[src/rtl/disaster_alert_ctrl.sv]
// rtl/disaster_alert_ctrl.sv - debounced, latched four-hazard disaster alert controller
//
// Classifies flood, cyclone, earthquake and tsunami from registered sensor
// levels, debounces each hazard with a persistence counter, latches alarms
// until acknowledged and drives a registered LED vector, priority code and
// one-cycle event interrupt.
//
// Optional feature macro: DISASTER_BUZZER_EN (adds the buzzer port and divider).
//
// Ports:
//   clk      - clock, rising edge
//   rst_n    - asynchronous active-low reset
//   rain     - rainfall level      [LVL_W-1:0]
//   seismic  - seismic level       [LVL_W-1:0]
//   wind     - wind level          [LVL_W-1:0]
//   sea      - sea/water level     [LVL_W-1:0]
//   mode     - 0: led shows highest-priority alarm only, 1: all alarms
//   ack      - level acknowledge, clears latched alarms
//   led      - {flood, cyclone, earthquake, tsunami}, registered
//   code     - highest-priority alarm (00 flood .. 11 tsunami), 00 when none
//   code_vld - any alarm active or latched
//   irq      - one-cycle pulse when any hazard newly becomes active
//   buzzer   - audible drive (DISASTER_BUZZER_EN only)
module disaster_alert_ctrl #(
  parameter int LVL_W    = 2,
  parameter int HI_TH    = 2,
  parameter int CRIT_TH  = 3,
  parameter int HOLD     = 4,
  parameter int BUZZ_DIV = 8
) (
  input  logic             clk,
  input  logic             rst_n,
  input  logic [LVL_W-1:0] rain,
  input  logic [LVL_W-1:0] seismic,
  input  logic [LVL_W-1:0] wind,
  input  logic [LVL_W-1:0] sea,
  input  logic             mode,
  input  logic             ack,
  output logic [3:0]       led,
  output logic [1:0]       code,
  output logic             code_vld,
  output logic             irq
`ifdef DISASTER_BUZZER_EN
  ,
  output logic             buzzer
`endif
);

  localparam int CW = $clog2(HOLD + 1);
  localparam logic [LVL_W-1:0] HI   = LVL_W'(HI_TH);
  localparam logic [LVL_W-1:0] CRIT = LVL_W'(CRIT_TH);
  localparam logic [CW-1:0]    LAST = CW'(HOLD - 1);

  // Illegal parameter sets elaborate this (empty) block, making them easy to spot.
  if (HOLD < 1 || CRIT_TH < HI_TH || BUZZ_DIV < 1) begin : g_bad_params
  end

  typedef enum logic [1:0] {S_IDLE, S_PEND, S_ACTIVE, S_LATCHED} haz_state_t;

  // Hazard index matches led bit: 3 flood, 2 cyclone, 1 earthquake, 0 tsunami.
  haz_state_t      state     [4];
  haz_state_t      state_nxt [4];
  logic [CW-1:0]   cnt       [4];
  logic [CW-1:0]   cnt_nxt   [4];

  logic [LVL_W-1:0] rain_q, seismic_q, wind_q, sea_q;
  logic [3:0]       raw, alarm, active, entered;
  logic [3:0]       led_d, onehot;
  logic [1:0]       code_d;
  logic             entered_q;

  assign raw[3] = (rain_q >= HI) && ((rain_q >= CRIT) || (wind_q >= HI) || (sea_q >= HI));
  assign raw[2] = (wind_q >= HI) && ((wind_q >= CRIT) || (sea_q >= HI) || (rain_q >= HI));
  assign raw[1] = (seismic_q >= HI);
  assign raw[0] = (seismic_q >= HI) && (sea_q >= HI);

  always_ff @(posedge clk or negedge rst_n) begin
    if (!rst_n) begin
      rain_q    <= '0;
      seismic_q <= '0;
      wind_q    <= '0;
      sea_q     <= '0;
      for (int i = 0; i < 4; i++) begin
        state[i] <= S_IDLE;
        cnt[i]   <= '0;
      end
    end else begin
      rain_q    <= rain;
      seismic_q <= seismic;
      wind_q    <= wind;
      sea_q     <= sea;
      for (int i = 0; i < 4; i++) begin
        state[i] <= state_nxt[i];
        cnt[i]   <= cnt_nxt[i];
      end
    end
  end

  always_comb begin
    for (int i = 0; i < 4; i++) begin
      state_nxt[i] = state[i];
      cnt_nxt[i]   = cnt[i];
      entered[i]   = 1'b0;
      case (state[i])
        S_IDLE: begin
          if (raw[i]) begin
            if (HOLD == 1) begin
              state_nxt[i] = S_ACTIVE;
              entered[i]   = 1'b1;
            end else begin
              state_nxt[i] = S_PEND;
              cnt_nxt[i]   = CW'(1);
            end
          end
        end
        S_PEND: begin
          if (!raw[i]) begin
            state_nxt[i] = S_IDLE;
            cnt_nxt[i]   = '0;
          end else if (cnt[i] == LAST) begin
            state_nxt[i] = S_ACTIVE;
            cnt_nxt[i]   = '0;
            entered[i]   = 1'b1;
          end else begin
            cnt_nxt[i] = cnt[i] + CW'(1);
          end
        end
        S_ACTIVE: begin
          if (!raw[i]) state_nxt[i] = S_LATCHED;
        end
        S_LATCHED: begin
          // A returning condition wins over a simultaneous ack and re-arms without irq.
          if (raw[i])   state_nxt[i] = S_ACTIVE;
          else if (ack) state_nxt[i] = S_IDLE;
        end
        default: begin
          state_nxt[i] = S_IDLE;
          cnt_nxt[i]   = '0;
        end
      endcase
      active[i] = (state[i] == S_ACTIVE);
      alarm[i]  = (state[i] == S_ACTIVE) || (state[i] == S_LATCHED);
    end
  end

  always_comb begin
    code_d = 2'b00;
    onehot = 4'b0000;
    if (alarm[3]) begin
      code_d = 2'b00;
      onehot = 4'b1000;
    end else if (alarm[2]) begin
      code_d = 2'b01;
      onehot = 4'b0100;
    end else if (alarm[1]) begin
      code_d = 2'b10;
      onehot = 4'b0010;
    end else if (alarm[0]) begin
      code_d = 2'b11;
      onehot = 4'b0001;
    end
    led_d = mode ? alarm : onehot;
  end

  // entered_q delays the activation event one stage so irq lines up with led.
  always_ff @(posedge clk or negedge rst_n) begin
    if (!rst_n) begin
      led       <= 4'b0000;
      code      <= 2'b00;
      code_vld  <= 1'b0;
      entered_q <= 1'b0;
      irq       <= 1'b0;
    end else begin
      led       <= led_d;
      code      <= code_d;
      code_vld  <= |alarm;
      entered_q <= |entered;
      irq       <= entered_q;
    end
  end

`ifdef DISASTER_BUZZER_EN
  localparam int DW = (BUZZ_DIV > 1) ? $clog2(BUZZ_DIV) : 1;
  localparam logic [DW-1:0] DIV_LAST = DW'(BUZZ_DIV - 1);

  logic [DW-1:0] div_cnt;

  always_ff @(posedge clk or negedge rst_n) begin
    if (!rst_n) begin
      div_cnt <= '0;
      buzzer  <= 1'b0;
    end else if (|active) begin
      if (div_cnt == DIV_LAST) begin
        div_cnt <= '0;
        buzzer  <= ~buzzer;
      end else begin
        div_cnt <= div_cnt + DW'(1);
      end
    end else begin
      div_cnt <= '0;
      buzzer  <= |alarm;
    end
  end
`endif

endmodule

[config.mk]
export PLATFORM = ihp-sg13g2
export DESIGN_NAME = disaster_alert_ctrl
export DESIGN_NICKNAME = d
export VERILOG_FILES = /design/src/rtl/disaster_alert_ctrl.sv
export SDC_FILE = /design/constraint.sdc
export NUM_CORES = 1
export LEC_CHECK = 0
export BUFFER_PORTS_ARGS = -buffer_cell sg13g2_buf_2
export CORE_MARGIN = 20
export CORE_UTILIZATION = 55
export CTS_BUF_LIST = sg13g2_buf_16
export DETAILED_ROUTE_END_ITERATION = 10
export PLACE_DENSITY = 0.78
export SETUP_SLACK_MARGIN = 0.1
export SLEW_MARGIN = 20
export SYNTH_ARGS = -nofsm -noshare
export SYNTH_HDL_FRONTEND = slang
export SYNTH_SLANG_ARGS = --single-unit
[constraint.sdc]
create_clock -name clk -period 1.1 [get_ports clk]
set_input_delay 0.22 -clock clk [delete_from_list [all_inputs] [get_ports clk]]
set_output_delay 0.22 -clock clk [all_outputs]
set_load 0.02 [all_outputs]
==> flow_summary.ini, run 1 <==
[power_and_ir_drop]
vdd_ir_drop_max_mv = 9.64
leakage_nw = 116
p_per_area_nw_per_um2 = 1380
power_w = 0.00469

[sta]
rsz0062_at_grt = false
maxSlewViolCount = 0
worstMarginPinSlew_ps = 225
drv_fanout = 0
setup_tns_ps = 0
timing.final.hold_violations = 0
setup_viol = 0
skew_ps = 0.921
fmax_mhz = 1230
relSlewSlack_pct = 91.0
hold_ws_ps = 152
fin_crit_ps = 812
finalCritPeriodShare_pct = 73.8

[logic_synthesis]
synth_warnings = 1
synthCells = 156
synth-seq-cells = 35
yosysUniqueCellTypes = 26
yosysTopAreaCell = dfrbpq_1
synth_top_area_share_pct = 61.1
syn_area_um2 = 2810
ys.flop_type = dfrbpq_1
mappedNetlistNets = 168
synth.most_common_cell = dfrbpq_1
ys_top_cells_by_area = dfrbpq_1, o21ai_1, a21oi_1
ys_top_cells_by_count = dfrbpq_1, o21ai_1, a21oi_1, inv_1, nand2_1
ys_seq_area_share_pct = 61.1
syn_area_per_cell_um2 = 18.0

[grt]
overflow = 0
grt_max_degree = 9
antenna_found_initial = 0
grtUsageTotal_pct = 5.45
grt_pass1_vias = 1177
grt_pass1_wl_um = 7320

[drt]
drt_drc_violations_left = 0
firstDrtPassIters = 4
wl_um = 4400
wl_per_cell_um = 22.8
drtIter0Drc = 68
drtAntennaViolNets = 0
num_vias = 1204
vias_per_cell = 6.24

[die]
core_um2 = 4830
rows = 18
taps = 0
die_w_um = 111
io_pins = 20
initial_utilization_pct = 58.1
die_y_um = 111
dieArea_um2 = 12400

[clock_tree]
cts_setup_buffers = 0
insertion_delay_ps = 160
cts_buffers = 9
cts_tree = done
postCtsResizedCells = 0
hold_buffers = 0
clock-sinks = 35
clockBufferDepth = 2
htree_levels = 3
ctsRootBufferMaster = buf_16
clk_pin_slew_ps = 20

[setup_path]
cp-end-kind = flip-flop
critical_path_class = flip-flop to flip-flop
cp_cell_sequence = or3_2 > and2_2 > xnor2_1 > a21oi_1
crit_path_top_delay_cell = or3_2
timing.rr.end = state[0]$_DFFE_PN0P_
crit_fanout = 5
crit_buf_inv = 0
cp.arrival_ps = 840
crit_family = simple AND/OR/NAND/NOR gates
r2r_slack_ps = 290
cp-start-kind = flip-flop
critPathMaxStageDelay_ps = 200
rr_startpoint = sea_q[1]$_DFF_PN0_
reg2reg_depth = 4
required_ps = 1130

[job]
cap_violations = 0

[place]
place_congestion = 0.503
io_buffer_count = 17
dp_cells = 179
dp_hpwl_um = 3110

[layout]
drive_above_1_share_pct = 14.5
fin_util_pct = 70.3
nFillCells = 213
multi_input_area_um2 = 924
seqCellArea_um2 = 1710
layout.nets = 202
syn2layout_area_growth_pct = 21.0
n_antenna_cell = 0
finalNonFillerCells = 193

[min_path]
hold-path-cell-count = 1
hold_class = input port to flip-flop
min_to = seismic_q[1]$_DFF_PN0_
hp-start = seismic[1]

[status]
status = complete, no violations
## layout make-up
type,instances,area share [%]
sequential,35,50.5
timing repair buffer,29,7.10
clock buffer,9,12.0
multi-input combinational,100,27.2
clock inverter,5,0.801
inverter,15,2.40
## worst max path at each step
stage                            start                    to  slack (ps)  depth (start not counted)
floorplan           sea_q[1]$_DFF_PN0_  state[2]$_DFFE_PN0P_         360                          5
global placement    sea_q[1]$_DFF_PN0_  state[2]$_DFFE_PN0P_         310                          4
detailed placement  sea_q[1]$_DFF_PN0_  state[2]$_DFFE_PN0P_         290                          4
CTS                 sea_q[1]$_DFF_PN0_  state[2]$_DFFE_PN0P_         270                          4
global route        sea_q[1]$_DFF_PN0_    cnt[5]$_DFFE_PN0P_         210                          4
finish              sea_q[1]$_DFF_PN0_  state[0]$_DFFE_PN0P_         290                          4
## logic make-up after synthesis
family / Yosys count / synth area share (%)
buffers and inverters: 21 / 6.01
AND/OR/NAND/NOR: 51 / 15.7
XOR/XNOR: 3 / 1.55
multiplexers: 1 / 0.646
flip-flops: 35 / 61.1
AO/OA/AOI/OAI: 45 / 15.0
## stage by stage
| step | instance area [µm²] | worst slack [ps] |
|---|---|---|
| 6_report | 3400 | 288 |
| 2_1_floorplan | 2810 | 357 |
| 4_1_cts | 3400 | 274 |
| 5_1_grt | 3400 | 209 |
| 3_5_place_dp | 2960 | 287 |
| 3_3_place_gp | 2960 | 306 |
## registers in the layout, indices dropped and copies added (netlist names)
register	count
cnt	12
state	8
code	2
sea_q	1
seismic_q	1
code_vld	1
irq	1
led	4
rain_q	2
entered_q	1
wind_q	2
## metal layers
layer	up-vias	share of wire (%)	wire [µm]	track usage (%)
Metal1	624	-	-	-
Metal2	546	56	2460	15.8
Metal3	34	41	1820	7.21
Metal4	0	2.7	121	0
Metal5	-	0	0	0
## cell usage in the layout, fill, tap and decap left out, types with 5 or more instances in the layout
master,count
dfrbpq_1,35
o21ai_1,21
inv_1,20
a21oi_1,20
buf_2,17
nand2_1,12
buf_1,12
nor2_1,9
buf_16,9
nor3_1,8
nand3_1,6
nor2b_1,5
## power by group
group          total (W)  internal [W]  switching [W]
Sequential       0.00236       0.00217       0.000194
Combinational   0.000714      0.000289       0.000425
Clock            0.00162       0.00120       0.000421
No activity file was read; power rests on OpenSTA's default activity.
==> run 2: changes to the inputs <==
==> constraint.sdc (replaced) <==
create_clock -name clk -period 0.8 [get_ports clk]
set_input_delay 0.16 -clock clk [delete_from_list [all_inputs] [get_ports clk]]
set_output_delay 0.16 -clock clk [all_outputs]
set_load 0.02 [all_outputs]
==> run 2 against run 1 <==
  * Die area is the same
  * Combinational power grew 74%
  * First-iteration DRC count grew 51%
  * Routed wire length grew 10%
  * Power grew 44%
  * Largest power group unchanged
  * Global-route usage is essentially flat
  * Largest cell class unchanged
  * Clock power grew 39%
==> flow_summary.ini, run 2 (synthesized netlist as in run 1, its figures left out) <==
[clock_tree]
htree_levels = 3
cts_tree = done
cts_buffers = 9
clock-sinks = 35
clockBufferDepth = 2
clk_pin_slew_ps = 20
ctsRootBufferMaster = buf_16
insertion_delay_ps = 160

[drt]
drtAntennaViolNets = 0
wl_um = 4860
vias_per_cell = 6.13
highest_layer = Metal4
wl_metal3_um = 1910
drtIter0Drc = 103
drt_drc_violations_left = 0
wl_metal4_um = 208
num_vias = 1250
wl_metal2_um = 2740
firstDrtPassIters = 4
wl_per_cell_um = 23.8

[sta]
timing.final.hold_violations = 0
fmax_mhz = 1260
finalCritPeriodShare_pct = 99.3
setup_viol = 0
relSlewSlack_pct = 93.1
maxSlewViolCount = 0
rsz0062_at_grt = true
skew_ps = 2.86
fin_crit_ps = 794
hold_ws_ps = 91.6
drv_fanout = 0
worstMarginPinSlew_ps = 173

[min_path]
hold-path-cell-count = 1
hold_class = input port to flip-flop
hp-start = rain[1]
min_to = rain_q[1]$_DFF_PN0_

[setup_path]
critical_path_class = flip-flop to flip-flop
cp.arrival_ps = 820
crit_path_top_delay_cell = dfrbpq_2
cp-end-kind = flip-flop
timing.rr.end = state[0]$_DFFE_PN0P_
crit_fanout = 5
critPathMaxStageDelay_ps = 190
reg2reg_depth = 4
r2r_slack_ps = 6
cp_cell_sequence = or3_2 > and2_2 > xnor2_1 > a21oi_1
required_ps = 830
cp-startpoint = sea_q[1]$_DFF_PN0_
cp-start-kind = flip-flop
rr_startpoint = sea_q[1]$_DFF_PN0_

[place]
dp_hpwl_um = 3150
dpl_cell_area_um2 = 3010
place_congestion = 0.520
io_buffer_count = 17

[layout]
largestRegisters = cnt: 12 flops, state: 8 flops, led: 4 flops
final_area_um2 = 3680
largest_register_ffs = 12
layout.nets = 213
n_antenna_cell = 0
layout_commonest_cell = dfrbpq_1
final_cell_mix = dfrbpq_1, buf_2, o21ai_1
syn2layout_area_growth_pct = 31.2
top_register = cnt
drive_above_1_share_pct = 36.3

[power_and_ir_drop]
seq_power_share_pct = 48.5
p_comb_share_pct = 18.3
swShare_pct = 23.2
p_sw_w = 0.00157
vdd_ir_drop_max_mv = 13.0
internal_power_w = 0.00520
p_per_area_nw_per_um2 = 1840
leakage_nw = 105
p_clk_share_pct = 33.2

[die]
rows = 18
dieArea_um2 = 12400
taps = 0
initial_utilization_pct = 58.1
io_pins = 20
core_um2 = 4830
die_y_um = 111
die_w_um = 111

[grt]
antenna_found_initial = 0
grt_max_degree = 9
grt_pass1_vias = 1164
overflow = 0
grtUsageTotal_pct = 5.49
grt_pass1_wl_um = 7350

[job]
cap_violations = 0

[status]
status = complete, no violations
run 2: changes by cell type in the layout (fill, tap and decap cells not counted), moves of 4 or more:
cell      before  now
a21oi_1       20   10
a21oi_2        0   10
buf_2         17   23
dfrbpq_1      35   24
dfrbpq_2       0   11
nor2_1         9    5
nor2_2         0    4
nor3_1         8    4
nor3_2         0    4
run 2: worst max-delay path by stage:
| stage | slack [ps] | to | cells after the start |
|---|---|---|---|
| 2_1_floorplan | 80 | state[2]$_DFFE_PN0P_ | 5 |
| 6_report | 6 | state[0]$_DFFE_PN0P_ | 4 |
| 3_5_place_dp | 0.5 | cnt[5]$_DFFE_PN0P_ | 4 |
| 5_1_grt | -30 | cnt[1]$_DFFE_PN0P_ | 4 |
| 3_3_place_gp | 40 | entered_q$_DFF_PN0_ | 4 |
| 4_1_cts | 30 | cnt[1]$_DFFE_PN0P_ | 4 |
run 2: layer usage:
metal	track usage, %	vias to the layer above
Metal3	7.85	44
Metal1	-	647
Metal5	0	-
Metal4	0	0
Metal2	15.1	559
run 2: layout make-up:
type                    instances  area, µm²
clock buffers                   9        408
clock inverters                 5       27.2
fillers                       192       1150
inverters                      15       83.5
multi-input cells             100       1040
flip-flops and latches         35       1730
repair buffers                 40        388
run 2: worst max-delay path, delay by kind of cell (launching register included):
kind	cells	cell delay [ps]
compound gates	1	80
xor+xnor	1	100
simple gates	2	310
flops	1	190
run 2: through the flow:
stage | instances | utilization [%] | setup slack (ps) | setup TNS, ps | total power, W
6_report | 204 | 76.2 | 5.91 | 0 | 0.00677
5_1_grt | 204 | 76.2 | -30.9 | -90.3 | 0.00702
2_1_floorplan | 156 | - | 76.8 | 0 | 0.00388
3_5_place_dp | 180 | 62.3 | 0.455 | 0 | 0.00422
4_1_cts | 200 | 74.0 | 26.9 | 0 | 0.00665
3_3_place_gp | 180 | 62.3 | 35.9 | 0 | 0.00414
run 2: repair_timing:
action | 4_1_cts | 5_1_grt
endpoints found under the setup margin | 19 | 21
hold buffers | 0 | 0
resized for setup | 21 | 18
setup buffers | 6 | 4
pin swaps | 9 | 10
run 2: power by group through the flow:
stage	Combinational [W]	Clock [W]	Sequential [W]
2_1_floorplan	0.000651	0	0.00322
3_3_place_gp	0.000933	0	0.00321
3_5_place_dp	0.000989	0	0.00323
4_1_cts	0.00113	0.00228	0.00325
5_1_grt	0.00135	0.00234	0.00333
6_report	0.00124	0.00225	0.00328
==> run 3: changes to the inputs <==
--- a/config.mk
+++ b/config.mk
@@ -5,8 +5,9 @@
 export SDC_FILE = /design/constraint.sdc
 export NUM_CORES = 1
 export LEC_CHECK = 0
+export ABC_AREA = 1
 export BUFFER_PORTS_ARGS = -buffer_cell sg13g2_buf_2
-export CORE_MARGIN = 20
+export CORE_MARGIN = 30
 export CORE_UTILIZATION = 55
 export CTS_BUF_LIST = sg13g2_buf_16
 export DETAILED_ROUTE_END_ITERATION = 10
==> run 3 against run 2 <==
  * The flow now finishes with violations (setup timing)
  * Worst setup slack worse by 110 ps
  * Area after synthesis up 3.6%
  * Global-route usage shrank 1.2 points
  * Combinational power increased by 83%
  * Non-clock buffer count increased by 26
  * Design area grew 13%
  * Largest cell class unchanged
==> flow_summary.ini, run 3 <==
[logic_synthesis]
ys.flop_type = dfrbpq_1
muxShareOfSynthArea_pct = 0
synth_compound_area_share_pct = 11.4
synth_top_area_share_pct = 59.0
synth-simple-area-share_pct = 22.6
mappedNetlistNets = 197
synthCells = 185
synth_comb_area_leader = simple AND/OR/NAND/NOR gates
ys_top_cells_by_count = nand2_1, dfrbpq_1, a21oi_1, inv_1, nor2_1
synth_warnings = 1
synth-seq-cells = 35
syn_area_per_cell_um2 = 15.7
ys_seq_area_share_pct = 59.0
ys_top_cells_by_area = dfrbpq_1, nand2_1, a21oi_1
yosysUniqueCellTypes = 17
yosysTopAreaCell = dfrbpq_1
syn_area_um2 = 2910
synth.most_common_cell = nand2_1
synthXorXnorAreaFrac_pct = 0.999

[drt]
firstDrtPassIters = 4
drt_drc_violations_left = 0
wl_um = 5980
drtIter0Drc = 108
vias_per_cell = 5.80
wl_per_cell_um = 22.4
drtAntennaViolNets = 0
num_vias = 1548

[clock_tree]
clock-sinks = 35
ctsRootBufferMaster = buf_16
clockBufferDepth = 2
cts_buffers = 9
cts_tree = done
insertion_delay_ps = 160
htree_levels = 3
clk_pin_slew_ps = 20

[place]
place_congestion = 0.514
io_buffer_count = 17
dp_hpwl_um = 3680

[setup_path]
r2r_slack_ps = -100
crit_path_frequent_cell = nand2_2
rr_startpoint = sea_q[1]$_DFF_PN0_
reg2reg_depth = 8
crit_fanout = 4
crit_path_top_delay_cell = dfrbpq_2
critical_path_class = flip-flop to flip-flop
required_ps = 840
cp-end-kind = flip-flop
timing.rr.end = state[7]$_DFFE_PN0P_
cp-start-kind = flip-flop
cp-startpoint = sea_q[1]$_DFF_PN0_
cp_cell_sequence = buf_1 > nand2_2 > buf_1 > o21ai_1 > nand2_2 > nand2_2 > nand2_2 > nand2_2
critPathMaxStageDelay_ps = 200
cp.arrival_ps = 940

[min_path]
min_to = wind_q[0]$_DFF_PN0_
hold-path-cell-count = 1
hold_class = input port to flip-flop
hp-start = wind[0]

[die]
initial_utilization_pct = 56.2
dieArea_um2 = 17600
die_y_um = 133
core_um2 = 5170
rows = 19
taps = 0
die_w_um = 133
io_pins = 20

[grt]
grtUsageTotal_pct = 4.28
antenna_found_initial = 0
grt_pass1_vias = 1389
overflow = 0
grt_max_degree = 9
grt_pass1_wl_um = 8460

[sta]
maxSlewViolCount = 0
finalCritPeriodShare_pct = 113
rsz0062_at_grt = true
setup_viol = 7
setup_ws_ps = -104
relSlewSlack_pct = 93.1
skew_ps = 2.10
hold_ws_ps = 88.4
timing.final.hold_violations = 0
worstMarginPinSlew_ps = 173
drv_fanout = 0
fin_crit_ps = 904
fmax_mhz = 1110

[layout]
layout_commonest_cell = buf_1
layout.nets = 274
largest_register_ffs = 12
top_register = cnt
largestRegisters = cnt: 12 flops, state: 8 flops, led: 4 flops
final_cell_mix = buf_1, buf_2, nand2_2
n_antenna_cell = 0
drive_above_1_share_pct = 45.3
syn2layout_area_growth_pct = 42.7
fin_util_pct = 80.2

[power_and_ir_drop]
p_per_area_nw_per_um2 = 1940
power_w = 0.00803
vdd_ir_drop_max_mv = 15.2
leakage_nw = 103

[status]
status = finished, violations left
violations = setup timing

[job]
cap_violations = 0
==> run 3: changes by cell type after synthesis, moves of 6 or more <==
cell     before  now
nor2_1        9   17
inv_1        15   25
o21ai_1      21    6
nand3_1       6   13
nand2_1      12   42
a21oi_1      20   28
nor3_1        8    2
==> run 3: kinds of logic (layout without fill, tap and decap cells) <==
logic type      count (synthesis)  in the layout
simple gates                   83             83
xor+xnor                        2              2
flops                          35             35
buf+inv                        29            111
compound gates                 36             36
==> run 3: final cells by class <==
| cell class | count | area [µm²] |
|---|---|---|
| flip-flops and latches | 35 | 1750 |
| multi-input cells | 121 | 1200 |
| fillers | 190 | 1020 |
| repair buffers | 66 | 550 |
| clock buffers | 9 | 408 |
| inverters | 29 | 201 |
| clock inverters | 7 | 38.1 |
==> run 3: worst max-delay path, delay by kind of cell, from the launching register on <==
family,cells,cell delay [ps]
and+or+nand+nor,5,340
DFF,1,200
buffers and inverters,2,180
AOI/OAI and AO/OA,1,70
==> run 3: worst max-delay path by stage <==
stage               depth (start not counted)                   end  slack, ps
global placement                            8  state[7]$_DFFE_PN0P_          6
detailed placement                          8  state[7]$_DFFE_PN0P_        -30
finish                                      8  state[7]$_DFFE_PN0P_       -100
global route                                8  state[7]$_DFFE_PN0P_       -150
floorplan                                   8  state[7]$_DFFE_PN0P_         60
CTS                                         8  state[5]$_DFFE_PN0P_          3
==> run 3: metrics by stage <==
| step | setup TNS [ps] | std cells | setup WS [ps] | cell area, µm² |
|---|---|---|---|---|
| 2_1_floorplan | 0 | 185 | 58.6 | 2940 |
| 3_3_place_gp | 0 | 219 | 6.29 | 3220 |
| 3_5_place_dp | -122 | 219 | -27.4 | 3220 |
| 4_1_cts | 0 | 252 | 2.74 | 3920 |
| 5_1_grt | -870 | 267 | -150 | 4150 |
| 6_report | -258 | 267 | -104 | 4150 |
==> run 3: where the power goes <==
group | switching (W) | internal, W
combinational | 0.00135 | 0.000915
sequential | 0.000285 | 0.00320
clock | 0.000626 | 0.00166
==> run 3: repair_timing <==
item	in CTS	in global routing
pin swaps	18	27
gates resized for setup	41	29
hold buffers	0	0
setup buffers	17	15
endpoints found under the setup margin	20	21
==> run 3: metal layers <==
layer   wire length, µm  track usage (%)  vias up
Metal5                0                0        -
Metal4              367           0.0260        0
Metal3             2430             6.44       74
Metal2             3180             11.2      693
Metal1                -                -      781
